[src/rtl/q_episode_scheduler_if.sv]
// Bus between the episode scheduler and its environment.
//   q_rd_addr / q_rd_data : Q-table read port. Data is valid the cycle after the address.
//   upd_valid / upd_ready : transition handshake to the Q-update engine.
//   row, col, action, next_row, next_col, reward : the transition payload.
// The master modport is the scheduler side. The slave modport is the Q-table/update-engine side.
interface q_episode_scheduler_if #(
  parameter int ADDR_WIDTH = 7,
  parameter int DATA_WIDTH = 8
);
  logic [ADDR_WIDTH-1:0] q_rd_addr;
  logic [DATA_WIDTH-1:0] q_rd_data;
  logic                  upd_valid;
  logic                  upd_ready;
  logic [2:0]            row;
  logic [2:0]            col;
  logic [1:0]            action;
  logic [2:0]            next_row;
  logic [2:0]            next_col;
  logic [7:0]            reward;

  modport master (
    output q_rd_addr,
    input  q_rd_data,
    output upd_valid,
    input  upd_ready,
    output row, col, action, next_row, next_col, reward
  );

  modport slave (
    input  q_rd_addr,
    output q_rd_data,
    input  upd_valid,
    output upd_ready,
    input  row, col, action, next_row, next_col, reward
  );
endinterface

[src/rtl/q_episode_scheduler.sv]
// Q-learning episode scheduler for a ROWS x COLS grid world.
// Each step does the following:
//   1. Reads Q(s,0..3).
//   2. Picks an epsilon-greedy action from an 8-bit Fibonacci LFSR.
//   3. Computes the clamped next state and the reward.
//   4. Hands the transition to the update engine over bus.upd_valid/upd_ready.
// A run executes NUM_EPISODES episodes. Each episode starts at (0,0).
// Ports:
//   clk, rst    : clock and asynchronous active-high reset
//   start       : one-cycle pulse that starts a run; ignored while busy
//   busy        : high from the accepted start until done
//   done        : one-cycle pulse after the final update handshake of the run
//   episode_cnt : number of completed episodes in this run
//   step_cnt    : number of steps issued in the current episode
//   bus         : Q read port and transition handshake (master side)
module q_episode_scheduler #(
  parameter int         ROWS         = 5,
  parameter int         COLS         = 5,
  parameter int         ACTIONS      = 4,
  parameter int         ADDR_WIDTH   = 7,
  parameter int         DATA_WIDTH   = 8,
  parameter int         GOAL_ROW     = 4,
  parameter int         GOAL_COL     = 4,
  parameter int         MAX_STEPS    = 32,
  parameter int         NUM_EPISODES = 16,
  parameter logic [7:0] EPS_THRESH   = 8'd26,
  parameter logic [7:0] LFSR_SEED    = 8'hA5,
  parameter logic [7:0] REWARD_GOAL  = 8'd100,
  parameter logic [7:0] REWARD_STEP  = 8'd0
) (
  input  logic                        clk,
  input  logic                        rst,
  input  logic                        start,
  output logic                        busy,
  output logic                        done,
  output logic [7:0]                  episode_cnt,
  output logic [7:0]                  step_cnt,
  q_episode_scheduler_if.master       bus
);

  typedef enum logic [2:0] {S_IDLE, S_READ, S_SELECT, S_ISSUE, S_ADVANCE} state_t;

  state_t                state;
  logic [2:0]            rd_idx;
  logic [DATA_WIDTH-1:0] qv [4];
  logic [7:0]            lfsr;

  logic [ADDR_WIDTH-1:0] q_rd_addr_r;
  logic                  upd_valid_r;
  logic [2:0]            row_r, col_r, next_row_r, next_col_r;
  logic [1:0]            action_r;
  logic [7:0]            reward_r;

  logic [7:0]            lfsr_next;
  logic [1:0]            best_a;
  logic [DATA_WIDTH-1:0] best_v;
  logic [1:0]            sel_action;
  logic [2:0]            sel_row, sel_col;
  logic                  sel_goal;
  logic [7:0]            step_inc, ep_inc;
  logic                  ep_end, run_end;
  logic [2:0]            adv_row, adv_col;

  assign bus.q_rd_addr = q_rd_addr_r;
  assign bus.upd_valid = upd_valid_r;
  assign bus.row       = row_r;
  assign bus.col       = col_r;
  assign bus.action    = action_r;
  assign bus.next_row  = next_row_r;
  assign bus.next_col  = next_col_r;
  assign bus.reward    = reward_r;

  function automatic logic [ADDR_WIDTH-1:0] q_addr(input logic [2:0] r, input logic [2:0] c,
                                                   input logic [1:0] a);
    return ADDR_WIDTH'(r) * ADDR_WIDTH'(COLS * ACTIONS) + ADDR_WIDTH'(c) * ADDR_WIDTH'(ACTIONS)
           + ADDR_WIDTH'(a);
  endfunction

  always_comb begin
    lfsr_next = {lfsr[6:0], lfsr[7] ^ lfsr[5] ^ lfsr[4] ^ lfsr[3]};

    // Strict greater-than keeps the lowest index on ties.
    best_a = 2'd0;
    best_v = qv[0];
    for (int unsigned i = 1; i < 4; i++) begin
      if (qv[i] > best_v) begin
        best_v = qv[i];
        best_a = 2'(i);
      end
    end
    sel_action = (lfsr_next < EPS_THRESH) ? lfsr_next[1:0] : best_a;

    sel_row = row_r;
    sel_col = col_r;
    case (sel_action)
      2'd0:    if (row_r != 3'd0)           sel_row = row_r - 3'd1;
      2'd1:    if (row_r != 3'(ROWS - 1))   sel_row = row_r + 3'd1;
      2'd2:    if (col_r != 3'd0)           sel_col = col_r - 3'd1;
      default: if (col_r != 3'(COLS - 1))   sel_col = col_r + 3'd1;
    endcase
    sel_goal = (sel_row == 3'(GOAL_ROW)) && (sel_col == 3'(GOAL_COL));

    step_inc = (step_cnt == 8'hFF) ? 8'hFF : step_cnt + 8'd1;
    ep_inc   = (episode_cnt == 8'hFF) ? 8'hFF : episode_cnt + 8'd1;
    ep_end   = ((next_row_r == 3'(GOAL_ROW)) && (next_col_r == 3'(GOAL_COL)))
               || (int'(step_inc) >= MAX_STEPS);
    run_end  = ep_end && (int'(ep_inc) >= NUM_EPISODES);
    adv_row  = ep_end ? 3'd0 : next_row_r;
    adv_col  = ep_end ? 3'd0 : next_col_r;
  end

  always_ff @(posedge clk or posedge rst) begin
    if (rst) begin
      state       <= S_IDLE;
      rd_idx      <= '0;
      for (int unsigned i = 0; i < 4; i++) qv[i] <= '0;
      lfsr        <= LFSR_SEED;
      busy        <= 1'b0;
      done        <= 1'b0;
      episode_cnt <= '0;
      step_cnt    <= '0;
      q_rd_addr_r <= '0;
      upd_valid_r <= 1'b0;
      row_r       <= '0;
      col_r       <= '0;
      action_r    <= '0;
      next_row_r  <= '0;
      next_col_r  <= '0;
      reward_r    <= '0;
    end else begin
      done <= 1'b0;
      case (state)
        S_IDLE: begin
          if (start) begin
            busy        <= 1'b1;
            episode_cnt <= '0;
            step_cnt    <= '0;
            row_r       <= '0;
            col_r       <= '0;
            q_rd_addr_r <= '0;
            rd_idx      <= '0;
            state       <= S_READ;
          end
        end
        // The address for action k is on the port in READ cycle k.
        // Its data is captured at the end of cycle k+1, so five cycles cover four reads.
        S_READ: begin
          if (rd_idx != 3'd0) qv[2'(rd_idx - 3'd1)] <= bus.q_rd_data;
          if (rd_idx < 3'd3) q_rd_addr_r <= q_addr(row_r, col_r, 2'(rd_idx) + 2'd1);
          if (rd_idx == 3'd4) begin
            rd_idx <= '0;
            state  <= S_SELECT;
          end else begin
            rd_idx <= rd_idx + 3'd1;
          end
        end
        S_SELECT: begin
          lfsr        <= lfsr_next;
          action_r    <= sel_action;
          next_row_r  <= sel_row;
          next_col_r  <= sel_col;
          reward_r    <= sel_goal ? REWARD_GOAL : REWARD_STEP;
          upd_valid_r <= 1'b1;
          state       <= S_ISSUE;
        end
        S_ISSUE: begin
          if (upd_valid_r && bus.upd_ready) begin
            upd_valid_r <= 1'b0;
            state       <= S_ADVANCE;
          end
        end
        S_ADVANCE: begin
          row_r <= adv_row;
          col_r <= adv_col;
          if (ep_end) begin
            episode_cnt <= ep_inc;
            step_cnt    <= '0;
          end else begin
            step_cnt <= step_inc;
          end
          if (run_end) begin
            done  <= 1'b1;
            busy  <= 1'b0;
            state <= S_IDLE;
          end else begin
            q_rd_addr_r <= q_addr(adv_row, adv_col, 2'd0);
            rd_idx      <= '0;
            state       <= S_READ;
          end
        end
        default: state <= S_IDLE;
      endcase
    end
  end

endmodule
[src/flat_wrapper.sv]
// flat-port wrapper written by rule: the top's interface ports become plain ports
module q_episode_scheduler_flat 
#(
  parameter int         ROWS         = 5,
  parameter int         COLS         = 5,
  parameter int         ACTIONS      = 4,
  parameter int         ADDR_WIDTH   = 7,
  parameter int         DATA_WIDTH   = 8,
  parameter int         GOAL_ROW     = 4,
  parameter int         GOAL_COL     = 4,
  parameter int         MAX_STEPS    = 32,
  parameter int         NUM_EPISODES = 16,
  parameter logic [7:0] EPS_THRESH   = 8'd26,
  parameter logic [7:0] LFSR_SEED    = 8'hA5,
  parameter logic [7:0] REWARD_GOAL  = 8'd100,
  parameter logic [7:0] REWARD_STEP  = 8'd0
)
  (clk, rst, start, busy, done, episode_cnt, step_cnt, bus_q_rd_addr, bus_q_rd_data, bus_upd_valid, bus_upd_ready, bus_row, bus_col, bus_action, bus_next_row, bus_next_col, bus_reward);
  q_episode_scheduler_if #(.ADDR_WIDTH(ADDR_WIDTH), .DATA_WIDTH(DATA_WIDTH)) bus_i ();
  input  logic clk;
  input  logic rst;
  input  logic start;
  output logic busy;
  output logic done;
  output logic [7:0] episode_cnt;
  output logic [7:0] step_cnt;
  output wire logic [$bits(bus_i.q_rd_addr)-1:0] bus_q_rd_addr;
  input wire logic [$bits(bus_i.q_rd_data)-1:0] bus_q_rd_data;
  output wire logic [$bits(bus_i.upd_valid)-1:0] bus_upd_valid;
  input wire logic [$bits(bus_i.upd_ready)-1:0] bus_upd_ready;
  output wire logic [$bits(bus_i.row)-1:0] bus_row;
  output wire logic [$bits(bus_i.col)-1:0] bus_col;
  output wire logic [$bits(bus_i.action)-1:0] bus_action;
  output wire logic [$bits(bus_i.next_row)-1:0] bus_next_row;
  output wire logic [$bits(bus_i.next_col)-1:0] bus_next_col;
  output wire logic [$bits(bus_i.reward)-1:0] bus_reward;
  assign bus_q_rd_addr = bus_i.q_rd_addr;
  assign bus_i.q_rd_data = bus_q_rd_data;
  assign bus_upd_valid = bus_i.upd_valid;
  assign bus_i.upd_ready = bus_upd_ready;
  assign bus_row = bus_i.row;
  assign bus_col = bus_i.col;
  assign bus_action = bus_i.action;
  assign bus_next_row = bus_i.next_row;
  assign bus_next_col = bus_i.next_col;
  assign bus_reward = bus_i.reward;
  q_episode_scheduler #(.ROWS(ROWS), .COLS(COLS), .ACTIONS(ACTIONS), .ADDR_WIDTH(ADDR_WIDTH), .DATA_WIDTH(DATA_WIDTH), .GOAL_ROW(GOAL_ROW), .GOAL_COL(GOAL_COL), .MAX_STEPS(MAX_STEPS), .NUM_EPISODES(NUM_EPISODES), .EPS_THRESH(EPS_THRESH), .LFSR_SEED(LFSR_SEED), .REWARD_GOAL(REWARD_GOAL), .REWARD_STEP(REWARD_STEP)) u_core (.clk(clk), .rst(rst), .start(start), .busy(busy), .done(done), .episode_cnt(episode_cnt), .step_cnt(step_cnt), .bus(bus_i));
endmodule
[config.mk]
export PLATFORM = asap7
export DESIGN_NAME = q_episode_scheduler_flat
export DESIGN_NICKNAME = d
export VERILOG_FILES = /design/src/rtl/q_episode_scheduler_if.sv /design/src/rtl/q_episode_scheduler.sv /design/src/flat_wrapper.sv
export SDC_FILE = /design/constraint.sdc
export NUM_CORES = 1
export LEC_CHECK = 0
export BUFFER_PORTS_ARGS = -buffer_cell BUFx4_ASAP7_75t_R
export CAP_MARGIN = 10
export CORE_MARGIN = 0.5
export CORE_UTILIZATION = 40
export CORNER = TC
export DETAILED_ROUTE_END_ITERATION = 12
export HOLD_SLACK_MARGIN = 2.0
export PLACE_DENSITY = 0.62
export SKIP_LAST_GASP = 1
export SLEW_MARGIN = 10
export SYNTH_ARGS = -nofsm -noshare
export SYNTH_HDL_FRONTEND = slang
export SYNTH_SLANG_ARGS = --single-unit
[constraint.sdc]
# times in ps, capacitances in fF
create_clock -name clk -period 601 [get_ports clk]
set_input_delay 60.1 -clock clk [delete_from_list [all_inputs] [get_ports clk]]
set_output_delay 60.1 -clock clk [all_outputs]
set_load 1 [all_outputs]
# After elaboration in Yosys (flattened, before gate mapping)
# Index checks and enable logic that the tools add are counted.
[word_totals] ff_bits=94 out_inout_bits=48 inputBits=12 word_cells=138
[classes] multipliers=2 n_bitwise=4 reduce_logical=23 magnitude_cmp=9 muxes=47 eq_ne=22 n_addsub=12
[ops] op="$mux W8" count=8
[ops] op="$mux W3" count=12
[ops] op="$bwmux W32" count=1
[ops] op="$pmux W8 S2" count=2
[ops] op="$mux W7" count=4
[ops] op="$gt A8 B8 Y1" count=3
[ops] op="$pmux W3 S2" count=4
[ops] op="$pmux W7 S3" count=1
[ops] op="$eq A3 B3 Y1 const B" count=6
[ops] op="$add A8 B1 Y8 const B" count=2
[ops] op="$demux W8 S2" count=1
[ops] op="$eq A8 B8 Y1 const B" count=2
[ops] op="$pmux W3 S5" count=1
[ops] op="$add A7 B5 Y7" count=2
[ops] op="$reduce_and A3 Y1" count=4
[ops] op="$reduce_bool A3 Y1" count=4
[ops] op="$mul A3 B3 Y5 const B" count=2
[ops] op="$ne A2 B1 Y1 const B" count=5
[ops] op="$add A3 B1 Y3 const B" count=3
[ops] op="$pmux W3 S3" count=1
[ops] op="$ge A8 B5 Y1 const B" count=1
[ops] op="$ge A8 B6 Y1 const B" count=1
[ops] op="$lt A8 B5 Y1 const B" count=1
[ops] op="$add A7 B2 Y7" count=1
[ops] op="other kinds (25)" count=47

# Depth between registers and ports, before layout
# Gate-level depths: netlist of run 1.
[depth] depth_word=13 depth_mapped=21 depth_no_buf=17

# Worst setup path after synthesis of run 1
# OpenSTA, ideal clock, no wires.
[synth_path] kind="reg-to-reg" start="register u_core.qv[28] (netlist name)" end="register u_core.reward_r[5] (netlist: u_core.bus.reward[5])" arrival_time_ps=660.0 setup_ps=21.2 n_path_buf=3 t_required_ps=579.8 stages_incl_launch_ff=20 setup_slack_ps=-80.1 synth_period_minus_slack_ps=681.1 path_cell_list="DFFASRHQNx1 XOR2x2 OR4x1 OR5x1 OAI21x1 BUFx6f AO211x2 AND5x1 AND4x2 NOR2x2 BUFx6f AO21x1 OA211x2 OA211x2 OAI21x1 AOI22x1 BUFx6f OR5x1 NAND2x1 AO32x2"
[synth_via] elab_chain_len=13 elab_cells_between_ends=19 cone_classes="order compare (3); eq/ne (4); mux (9); reduce/logical (3)"
[synth_rtl] item="from (decl)" line="q_episode_scheduler.sv:45" rtl="logic [DATA_WIDTH-1:0] qv [4];"
[synth_rtl] item="from (signal, indexed assignment)" line="q_episode_scheduler.sv:148" rtl="if (rd_idx != 3'd0) qv[2'(rd_idx - 3'd1)] <= bus.q_rd_data;"
[synth_rtl] item="$gt A8 B8 Y1" line="q_episode_scheduler.sv:86" rtl="if (qv[i] > best_v) begin"
[synth_rtl] item="$mux W8" line="q_episode_scheduler.sv:86"
[synth_rtl] item="$gt A8 B8 Y1" line="q_episode_scheduler.sv:86"
[synth_rtl] item="$mux W8" line="q_episode_scheduler.sv:86"
[synth_rtl] item="$gt A8 B8 Y1" line="q_episode_scheduler.sv:86"
[synth_rtl] item="$mux W2 (*)" line="q_episode_scheduler.sv:86"
[synth_rtl] item="$mux W2 (*)" line="q_episode_scheduler.sv:91" rtl="sel_action = (lfsr_next < EPS_THRESH) ? lfsr_next[1:0] : best_a;"
[synth_rtl] item="$eq A2 B1 Y1 or $logic_not A2 Y1 (tied branches)" line="q_episode_scheduler.sv:95" rtl="case (sel_action)"
[synth_rtl] item="$reduce_or A2 Y1 (no line)"
[synth_rtl] item="$pmux W3 S2" line="q_episode_scheduler.sv:95"
[synth_rtl] item="$eq A3 B3 Y1" line="q_episode_scheduler.sv:101" rtl="sel_goal = (sel_row == 3'(GOAL_ROW)) && (sel_col == 3'(GOAL_COL));"
[synth_rtl] item="$logic_and A1 B1 Y1 (*)" line="q_episode_scheduler.sv:101"
[synth_rtl] item="$mux W7 (*)" line="q_episode_scheduler.sv:162" rtl="reward_r <= sel_goal ? REWARD_GOAL : REWARD_STEP;"
[synth_rtl] item="to (signal assigned)" line="q_episode_scheduler.sv:162"
[synth_rtl] item="to (decl)" line="q_episode_scheduler.sv:52" rtl="logic [7:0] reward_r;"
# Every way passes the cells marked *; elsewhere a longest branch is shown, timed or not.
# A chain may end at the register's enable or synchronous reset.

# Worst setup path after layout of run 1
[layout_path] start="register u_core.qv[23] (netlist name)" end="register u_core.reward_r[5] (netlist: u_core.bus.reward[5])"
# Same word-level chain as after synthesis.

==> results.cfg, run 1 <==
[outcome]
outcome = complete, but fails checks
violations = negative setup slack

[min_path]
hold_class = in2reg
holdPathStages = 3
worst_hold_path.endpoint = u_core.qv[4]
hold_start = bus_q_rd_data[4]

[sta]
slew_headroom_pct = 52.0
fin_ws_ps = -68.4
hold_slack_ps = 23.1
worst_pin_slew_ps = 154
period_minus_slack_ps = 669
finalHoldViolations = 0
setup_violations = 9
fin_crit_sh_pct = 111
final.setup_skew_ps = 5.25
max_freq_ghz = 1.49
maxSlewViolCount = 0
rsz0062_at_grt = true

[drt]
drtIter0Drc = 146
routed_wl_mm = 1.86
vias = 6906
post_drt_via_cell_ratio = 6.97
ant_nets = 0
routedWlPerCell_um = 1.88
drc = 0
dr.pass1.iters = 6

[clock_network]
worstSkewPairLatency_ps = 67
cts_tree = built
clk_pin_slew_ps = 27
cts_buffers = 9
clock-sinks = 84
clockBufferDepth = 2
htreeDepth = 3
cts_root_buf = BUFx4

[global_route]
grt_pass1_vias = 6293
grt_pass1_wl_mm = 3.01
grt_use_total_pct = 9.16
globalRouteOverflowTotal = 0
grt_max_degree = 38

[worst_setup_path]
worstPathRequired_ps = 649
endpoint_kind = register
worstRegToRegCells = 17
reg2reg_slack_ps = -68
worstReg2RegStart = u_core.qv[23]
crit_type = reg2reg
cp_max_fo = 8
crit_start = u_core.qv[23]
r2r-end = u_core.bus.reward[5]
worstSetupStartpointType = register
arrival_ps = 718

[synth]
synth.area.top_cells = DFFASRHQNx1 36%, NAND2x1 6.5%, OA21x2 6.3%, AO21x1 5.4%, INVx1 4.3%
ys_ff_latch = 84
ys_types = 44
yosysSeqAreaShare_pct = 35.8
synth_cells = 685
synth_top_cell_area_share_pct = 35.8
synth_area_um2 = 88.9
synth_warnings = 1
netlist.top_cell.by_area = DFFASRHQNx1
avgSynthCellArea_um2 = 0.130

[job]
cap_violations = 0

[floorplan]
die_w_um = 15.9
core_um2 = 221
initial_core_util_pct = 40.3
fp.dieH_um = 15.9
num_io_pins = 60
die_area_um2 = 253
rows = 55

[placement]
dpl.hpwl_mm = 1.41
globalplace.congestion = 0.587
io_buffers = 51

[layout]
syn_to_final_growth_pct = 20.4
drive_above_1_share_pct = 36.8
final_util_pct = 48.5
regArea_um2 = 31.8
layout_common_cells = 86 x INVx1, 84 x DFFASRHQNx1, 84 x TIEHIx1, 80 x BUFx3, 66 x NAND2x1
filler_cell_count = 1097
final_common_cell = INVx1
multi_input_area_um2 = 49.8
antenna_cells = 0
fin_nets = 891
-- critical path, cell delays in order, from the launching register on --
cell,delay (ps)
DFFASRHQNx1,68
XOR2x2,33
OR4x1,46
OR5x2,62
OA21x2,27
OA211x2,36
OR4x1,42
OR2x2,27
AO21x2,36
BUFx6f,24
AO22x2,28
NAND2x1,15
AND5x2,43
AO31x2,37
AO22x2,40
OA31x2,31
AND4x1,27
AO32x2,28
-- worst max-delay path by stage --
stage                                       to  slack [ps]  depth (start not counted)
after floorplan           u_core.bus.reward[5]         -79                         19
after global placement    u_core.bus.reward[5]         -74                         16
after detailed placement  u_core.bus.reward[5]         -86                         16
after CTS                 u_core.bus.reward[5]         -73                         18
after global routing      u_core.bus.reward[5]         -85                         19
final                     u_core.bus.reward[5]         -68                         17
-- cells in the mapped netlist, drive strengths merged --
library cell,n
INV,87
DFFASRHQN,84
NAND2,66
AO21,56
OA21,55
BUF,48
OR3,34
AND2,24
AND3,23
NOR2,23
OR2,23
OA211,21
AOI21,17
OAI21,13
AO32,12
XNOR2,12
AO22,11
XOR2,11
OR4,10
AND4,9
AND5,5
AO221,5
AOI22,5
MAJ,5
OAI22,5
AO211,3
AOI221,3
FA,3
AOI211,2
OA22,2
OA31,2
OR5,2
AO222,1
AO31,1
TIEHI,1
TIELO,1
-- cell type report --
class	instances	share of cell area, %
clock inverters	5	0.422
well taps	110	3.00
multi-input cells	467	46.5
flip-flops and latches	84	29.8
clock buffers	11	0.995
tie cells	92	3.76
inverters	87	3.57
repair buffers	135	11.9
-- through the flow --
stage	setup WS, ps	instances	setup TNS, ps	cell area (µm²)
after floorplan	-79.1	775	-401	92.8
after global placement	-74.2	955	-510	103
after detailed placement	-85.6	955	-600	103
after CTS	-73.2	987	-515	106
after global routing	-84.6	991	-638	107
final	-68.4	991	-487	107
-- layer usage --
layer | track usage, % | vias up | wire length [µm]
M1 | - | 2639 | -
M6 | 0 | 0 | 0
M4 | 1.51 | 45 | 160
M3 | 18.3 | 395 | 947
M2 | 22.8 | 3827 | 719
M7 | 0 | - | 0
M5 | 2.02 | 0 | 36
-- logic make-up after synthesis --
| group | Yosys count | share of synthesized area, % |
|---|---|---|
| AND/OR/NAND/NOR | 219 | 22.2 |
| AO/OA/AOI/OAI | 214 | 27.4 |
| buffers and inverters | 135 | 8.87 |
| flip-flops | 84 | 35.8 |
| XOR/XNOR | 23 | 4.18 |
| adder cells (fa/ha/maj) | 8 | 1.43 |
| other | 2 | 0.0984 |
-- what timing repair did --
| action | in CTS | in global routing |
|---|---|---|
| hold endpoints to repair | 0 | 0 |
| gates cloned | 3 | 0 |
| setup endpoints to repair | 9 | 9 |
| setup buffers | 13 | 4 |
| hold buffers | 0 | 0 |
| resized for setup | 9 | 5 |
| pin swaps | 28 | 27 |
-- sequential cells by signal, summed over array words and instances, names as in the netlist, 2 cells and up --
register	flops
u_core.bus.col	3
u_core.bus.action	2
u_core.state	3
u_core.qv	32
u_core.episode_cnt	8
u_core.rd_idx	3
u_core.step_cnt	5
u_core.bus.row	3
u_core.bus.q_rd_addr	7
u_core.lfsr	8
u_core.bus.next_row	3
u_core.bus.next_col	3
Power of run 1 is not shown: default switching activity piles up to over one toggle a cycle in this logic, so the estimate is an artifact.
==> run 2, diff against run 1 <==
--- a/config.mk
+++ b/config.mk
@@ -12,7 +12,7 @@
 export CORNER = TC
 export DETAILED_ROUTE_END_ITERATION = 12
 export HOLD_SLACK_MARGIN = 2.0
-export PLACE_DENSITY = 0.62
+export PLACE_DENSITY = 0.6
 export SKIP_LAST_GASP = 1
 export SLEW_MARGIN = 10
 export SYNTH_ARGS = -nofsm -noshare
==> results.cfg, run 2 (same netlist as run 1, synthesis figures left out) <==
[worst_setup_path]
worstPathRequired_ps = 648
worstRegToRegCells = 18
worstSetupStartpointType = register
crit_start = u_core.qv[28]
cp_max_fo = 8
reg2reg_slack_ps = -74
r2r-end = u_core.bus.reward[5]
arrival_ps = 722
crit_type = reg2reg
path_depth = 18
cp_slowest_cell = DFFASRHQNx1
endpoint_kind = register
critPathBufInv = 2
critPathTopFamily = compound AO/OA/AOI/OAI gates
worstPathCellList = XOR2x2 -> OR4x1 -> OR5x1 -> BUFx3 -> OA211x2 -> AO21x1 -> AO221x1 -> OR2x2 -> AO21x2 -> BUFx6f -> AO21x1 -> OA211x2 -> AOI211x1 -> AO31x2 -> AO22x2 -> OA31x2 -> AND4x1 -> AO32x2
worstReg2RegStart = u_core.qv[28]
critPathMaxStageDelay_ps = 67

[floorplan]
initial_core_util_pct = 40.3
core_um2 = 221
fp.dieH_um = 15.9
die_area_um2 = 253
rows = 55
num_io_pins = 60
die_w_um = 15.9

[layout]
syn_to_final_growth_pct = 20.5
regArea_um2 = 31.8
final_common_cell = INVx1
antenna_cells = 0
layout_common_cells = 86 x INVx1, 84 x DFFASRHQNx1, 84 x TIEHIx1, 80 x BUFx3, 66 x NAND2x1
final_cell_area_um2 = 107
drive_above_1_share_pct = 36.3
largest_register_ffs = 32
filler_cell_count = 1202
largest_register = u_core.qv
multi_input_area_um2 = 49.6
final_util_pct = 48.6
fin_nets = 892
top_regs = u_core.qv x32, u_core.episode_cnt x8, u_core.lfsr x8

[clock_network]
clk_pin_slew_ps = 26
clockBufferDepth = 2
cts_hold_buf = 0
cts_root_buf = BUFx4
htreeDepth = 3
cts_buffers = 9
worstSkewPairLatency_ps = 66
clock-sinks = 84
cts_tree = built

[sta]
fin_ws_ps = -73.6
setup_violations = 9
final.setup_skew_ps = 4.97
maxSlewViolCount = 0
worst_pin_slew_ps = 211
max_freq_ghz = 1.48
tns_ps = -521
period_minus_slack_ps = 675
finalHoldViolations = 0
fin_crit_sh_pct = 112
rsz0062_at_grt = true
slew_headroom_pct = 33.9

[job]
cap_violations = 0

[placement]
dpl.hpwl_mm = 1.40
globalplace.congestion = 0.557
io_buffers = 51
placed_cell_area_um2 = 104

[min_path]
hold_class = in2reg
hold_start = bus_q_rd_data[4]
worst_hold_path.endpoint = u_core.qv[4]
holdPathStages = 3

[drt]
drtIter0Drc = 156
ant_nets = 0
dr.pass1.iters = 4
vias = 6931
post_drt_via_cell_ratio = 6.99
drc = 0
routed_wl_mm = 1.87
routedWlPerCell_um = 1.89

[global_route]
globalRouteOverflowTotal = 0
grt_pass1_wl_mm = 3.00
grt_use_total_pct = 9.13
grt_max_degree = 47
grt_pass1_vias = 6339

[outcome]
violations = negative setup slack
outcome = complete, but fails checks
-- run 2: cell count changes in the layout (fill, tap and decap cells not counted), sizes merged --
cell and delta:
AO21 +1, INV -3, NOR2 -1, BUF +3
-- run 2: stage by stage --
step	setup WS [ps]	instances	hold WS [ps]
finish	-73.6	991	23.7
global route	-92.1	991	19.7
CTS	-74.9	988	20.8
floorplan	-79.1	775	55.1
global placement	-77.6	960	57.1
detailed placement	-87.7	960	57.4
-- run 2: how the worst max path moves through the flow --
stage / end
after floorplan: u_core.bus.reward[5]
after global placement: u_core.bus.reward[5]
after detailed placement: u_core.bus.reward[5]
after CTS: u_core.bus.reward[5]
after global routing: u_core.bus.reward[5]
final: u_core.bus.reward[5]
-- run 2: repair_timing --
action,in CTS,in global routing
gates resized for setup,8,0
setup buffers,10,3
hold endpoints to repair,0,0
cloned,3,0
setup endpoints to repair,9,9
pin swaps,24,5
-- run 2: cell type report --
class	instances	share of cell area (%)
Multi-Input combinational cell	467	46.3
Sequential cell	84	29.7
Timing Repair Buffer	136	12.1
Tie cell	92	3.76
Inverter	87	3.57
Tap cell	110	2.99
Clock buffer	13	1.35
Clock inverter	2	0.204
-- run 2: worst register-to-register path: cells and delay by family (launching register included) --
kind,cells,stage delay [ps]
XOR/XNOR,1,31
AO/OA/AOI/OAI,11,341
flip-flops,1,67
AND/OR/NAND/NOR,4,163
buffers and inverters,2,54
-- run 2: metal layers --
| layer | wire [µm] | GRT usage, % | share of wire [%] | vias to the layer above |
|---|---|---|---|---|
| M1 | - | - | - | 2640 |
| M2 | 721 | 21.3 | 39 | 3915 |
| M3 | 983 | 19.4 | 53 | 326 |
| M4 | 122 | 1.68 | 6.5 | 50 |
| M5 | 44 | 1.95 | 2.4 | 0 |
| M6 | 0 | 0 | 0 | 0 |
| M7 | 0 | 0 | 0 | - |
Power of run 2 is left out for the same reason.
==> run 3, diff against run 2 <==
--- a/config.mk
+++ b/config.mk
@@ -5,6 +5,7 @@
 export SDC_FILE = /design/constraint.sdc
 export NUM_CORES = 1
 export LEC_CHECK = 0
+export ABC_AREA = 1
 export BUFFER_PORTS_ARGS = -buffer_cell BUFx4_ASAP7_75t_R
 export CAP_MARGIN = 10
 export CORE_MARGIN = 0.5
==> results.cfg, run 3 <==
[outcome]
outcome = complete, but fails checks
violations = negative setup slack

[layout]
largest_register_ffs = 32
top_regs = u_core.qv x32, u_core.episode_cnt x8, u_core.lfsr x8
filler_cell_count = 1355
final_common_cell = INVx1
largest_register = u_core.qv
fin_nets = 1041
layout_common_cells = 134 x INVx1, 109 x NOR2x1, 99 x BUFx3, 84 x DFFASRHQNx1, 84 x TIEHIx1
syn_to_final_growth_pct = 22.6
drive_above_1_share_pct = 25.5
antenna_cells = 0
instances_no_fill = 1145

[clock_network]
clockBufferDepth = 2
cts_tree = built
cts_buffers = 9
clock-sinks = 84
worstSkewPairLatency_ps = 68
htreeDepth = 3
cts_root_buf = BUFx4
clk_pin_slew_ps = 29

[sta]
fin_crit_sh_pct = 106
maxSlewViolCount = 0
finalHoldViolations = 0
fin_ws_ps = -35.2
setup_violations = 7
tns_ps = -166
period_minus_slack_ps = 636
rsz0062_at_grt = true
final.setup_skew_ps = 5.18
worst_pin_slew_ps = 162
slew_headroom_pct = 49.4
max_freq_ghz = 1.57
hold_slack_ps = 20.2

[floorplan]
num_io_pins = 60
die_w_um = 16.6
core_um2 = 239
die_area_um2 = 277
rows = 57
initial_core_util_pct = 40.9
fp.dieH_um = 16.6

[worst_setup_path]
reg2reg_slack_ps = -35
endpoint_kind = register
cp_max_fo = 7
worstSetupStartpointType = register
arrival_ps = 685
worstPathRequired_ps = 650
crit_type = reg2reg
worstRegToRegCells = 27

[synth]
synth.most_common_cell = INVx1
synth_area_um2 = 97.8
synth_ff_type = DFFASRHQNx1
netlist.top_cell.by_area = DFFASRHQNx1
synth_top_cell_area_share_pct = 32.5
async_reset_ff_share_pct = 100
synth_cells = 802
synth.area.top_cells = DFFASRHQNx1 33%, NOR2x1 10%, AOI21x1 8.8%, AO21x1 7.0%, INVx1 6.1%
ys_types = 38
yosysSeqAreaShare_pct = 32.5
ys_ff_latch = 84
avgSynthCellArea_um2 = 0.122
synth_warnings = 1
synth_common_cells = 136 x INVx1, 112 x NOR2x1, 84 x DFFASRHQNx1

[global_route]
grt_busiest_layer = M2
m3_usage_pct = 18.2
use_m2_pct = 21.5
grt_pass1_vias = 6914
grt_pass1_wl_mm = 3.25
grt_max_degree = 45
globalRouteOverflowTotal = 0
grt_use_m4_pct = 1.85
grt_use_total_pct = 8.86

[drt]
routed_wl_mm = 1.96
drt-m2-wl_um = 819
m3_length_um = 984
drc = 0
vias = 7301
ant_nets = 0
post_drt_via_cell_ratio = 6.38
dr_wl_m4_um = 124
dr.pass1.iters = 4
drtIter0Drc = 123
routedWlPerCell_um = 1.71

[job]
cap_violations = 0

[placement]
globalplace.congestion = 0.567
dpl.hpwl_mm = 1.53
io_buffers = 51
dpl.cell_count = 1114

[min_path]
holdPathStages = 2
hold_class = in2reg
-- run 3: metrics by stage --
step / worst slack (ps) / instance area, µm² / util (%)
global placement: -35.7 / 116 / 48.4
finish: -35.2 / 120 / 50.1
detailed placement: -36.2 / 116 / 48.4
global route: -64.0 / 120 / 50.1
CTS: -37.5 / 119 / 49.8
floorplan: -59.6 / 102 / -
-- run 3: final cells by class --
type / instances / area [µm²] / area share, %
Clock inverter: 6 / 0.583 / 0.486
Tap cell: 114 / 3.32 / 2.77
Clock buffer: 10 / 1.09 / 0.911
Timing Repair Buffer: 162 / 15.6 / 13.0
Multi-Input combinational cell: 537 / 57.3 / 47.7
Tie cell: 92 / 4.02 / 3.35
Inverter: 140 / 6.27 / 5.23
Sequential cell: 84 / 31.8 / 26.5
-- run 3: cells by family (layout without fill, tap and decap cells) --
| kind of cell | Yosys count | after routing | synth area share, % |
|---|---|---|---|
| and+or+nand+nor | 274 | 274 | 27.0 |
| AOI/OAI and AO/OA | 237 | 237 | 26.2 |
| buffers and inverters | 179 | 318 | 9.79 |
| DFF | 84 | 84 | 32.5 |
| xor gates and xnor gates | 23 | 23 | 3.83 |
| adders and majority gates | 3 | 3 | 0.626 |
| other | 2 | 92 | 0.0894 |
-- run 3: worst max-delay path, cell delays in order, from the launching register on --
cell	delay [ps]
DFFASRHQNx1	70
XNOR2x2	43
AND2x4	23
BUFx3	18
AOI21x1	15
OAI21x1	22
NAND2x2	30
NAND2x1	20
AOI21x1	17
NOR2x1	17
NAND2x1	20
NOR2x2	19
AOI21x1	28
NOR2x2	36
NAND2x1	27
AOI21x1	15
AOI21x1	18
INVx1	13
AOI21x1	16
OAI21x1	21
NAND2x1	24
BUFx3	22
AOI21x1	10
AOI21x1	18
NAND2x1	15
NOR2x1	13
NAND2x1	11
OAI21x1	12
-- run 3: metal layers --
metal  share of wire (%)  up-vias
M1                     -     2911
M2                    42     4054
M3                    50      293
M4                   6.3       43
M5                   1.6        0
M6                     0        0
M7                     0        -
-- run 3: path summary, 6_finish.rpt --
path | start | to
min reg2reg | u_core.bus.next_col[2] | u_core.bus.next_col[2]
max reg2reg | u_core.qv[30] | u_core.bus.reward[5]
min | bus_q_rd_data[6] | u_core.qv[22]
max in group asynchronous | rst | u_core.rd_idx[1]
max | u_core.qv[30] | u_core.bus.reward[5]
min in group asynchronous | rst | u_core.qv[13]
-- run 3: repair_timing --
item	CTS	global route
hold buffers	0	0
setup endpoints to repair	8	9
setup buffers	12	3
gates resized for setup	13	3
cloned	1	0
pin swaps	32	27
Power of run 3 is left out for the same reason.
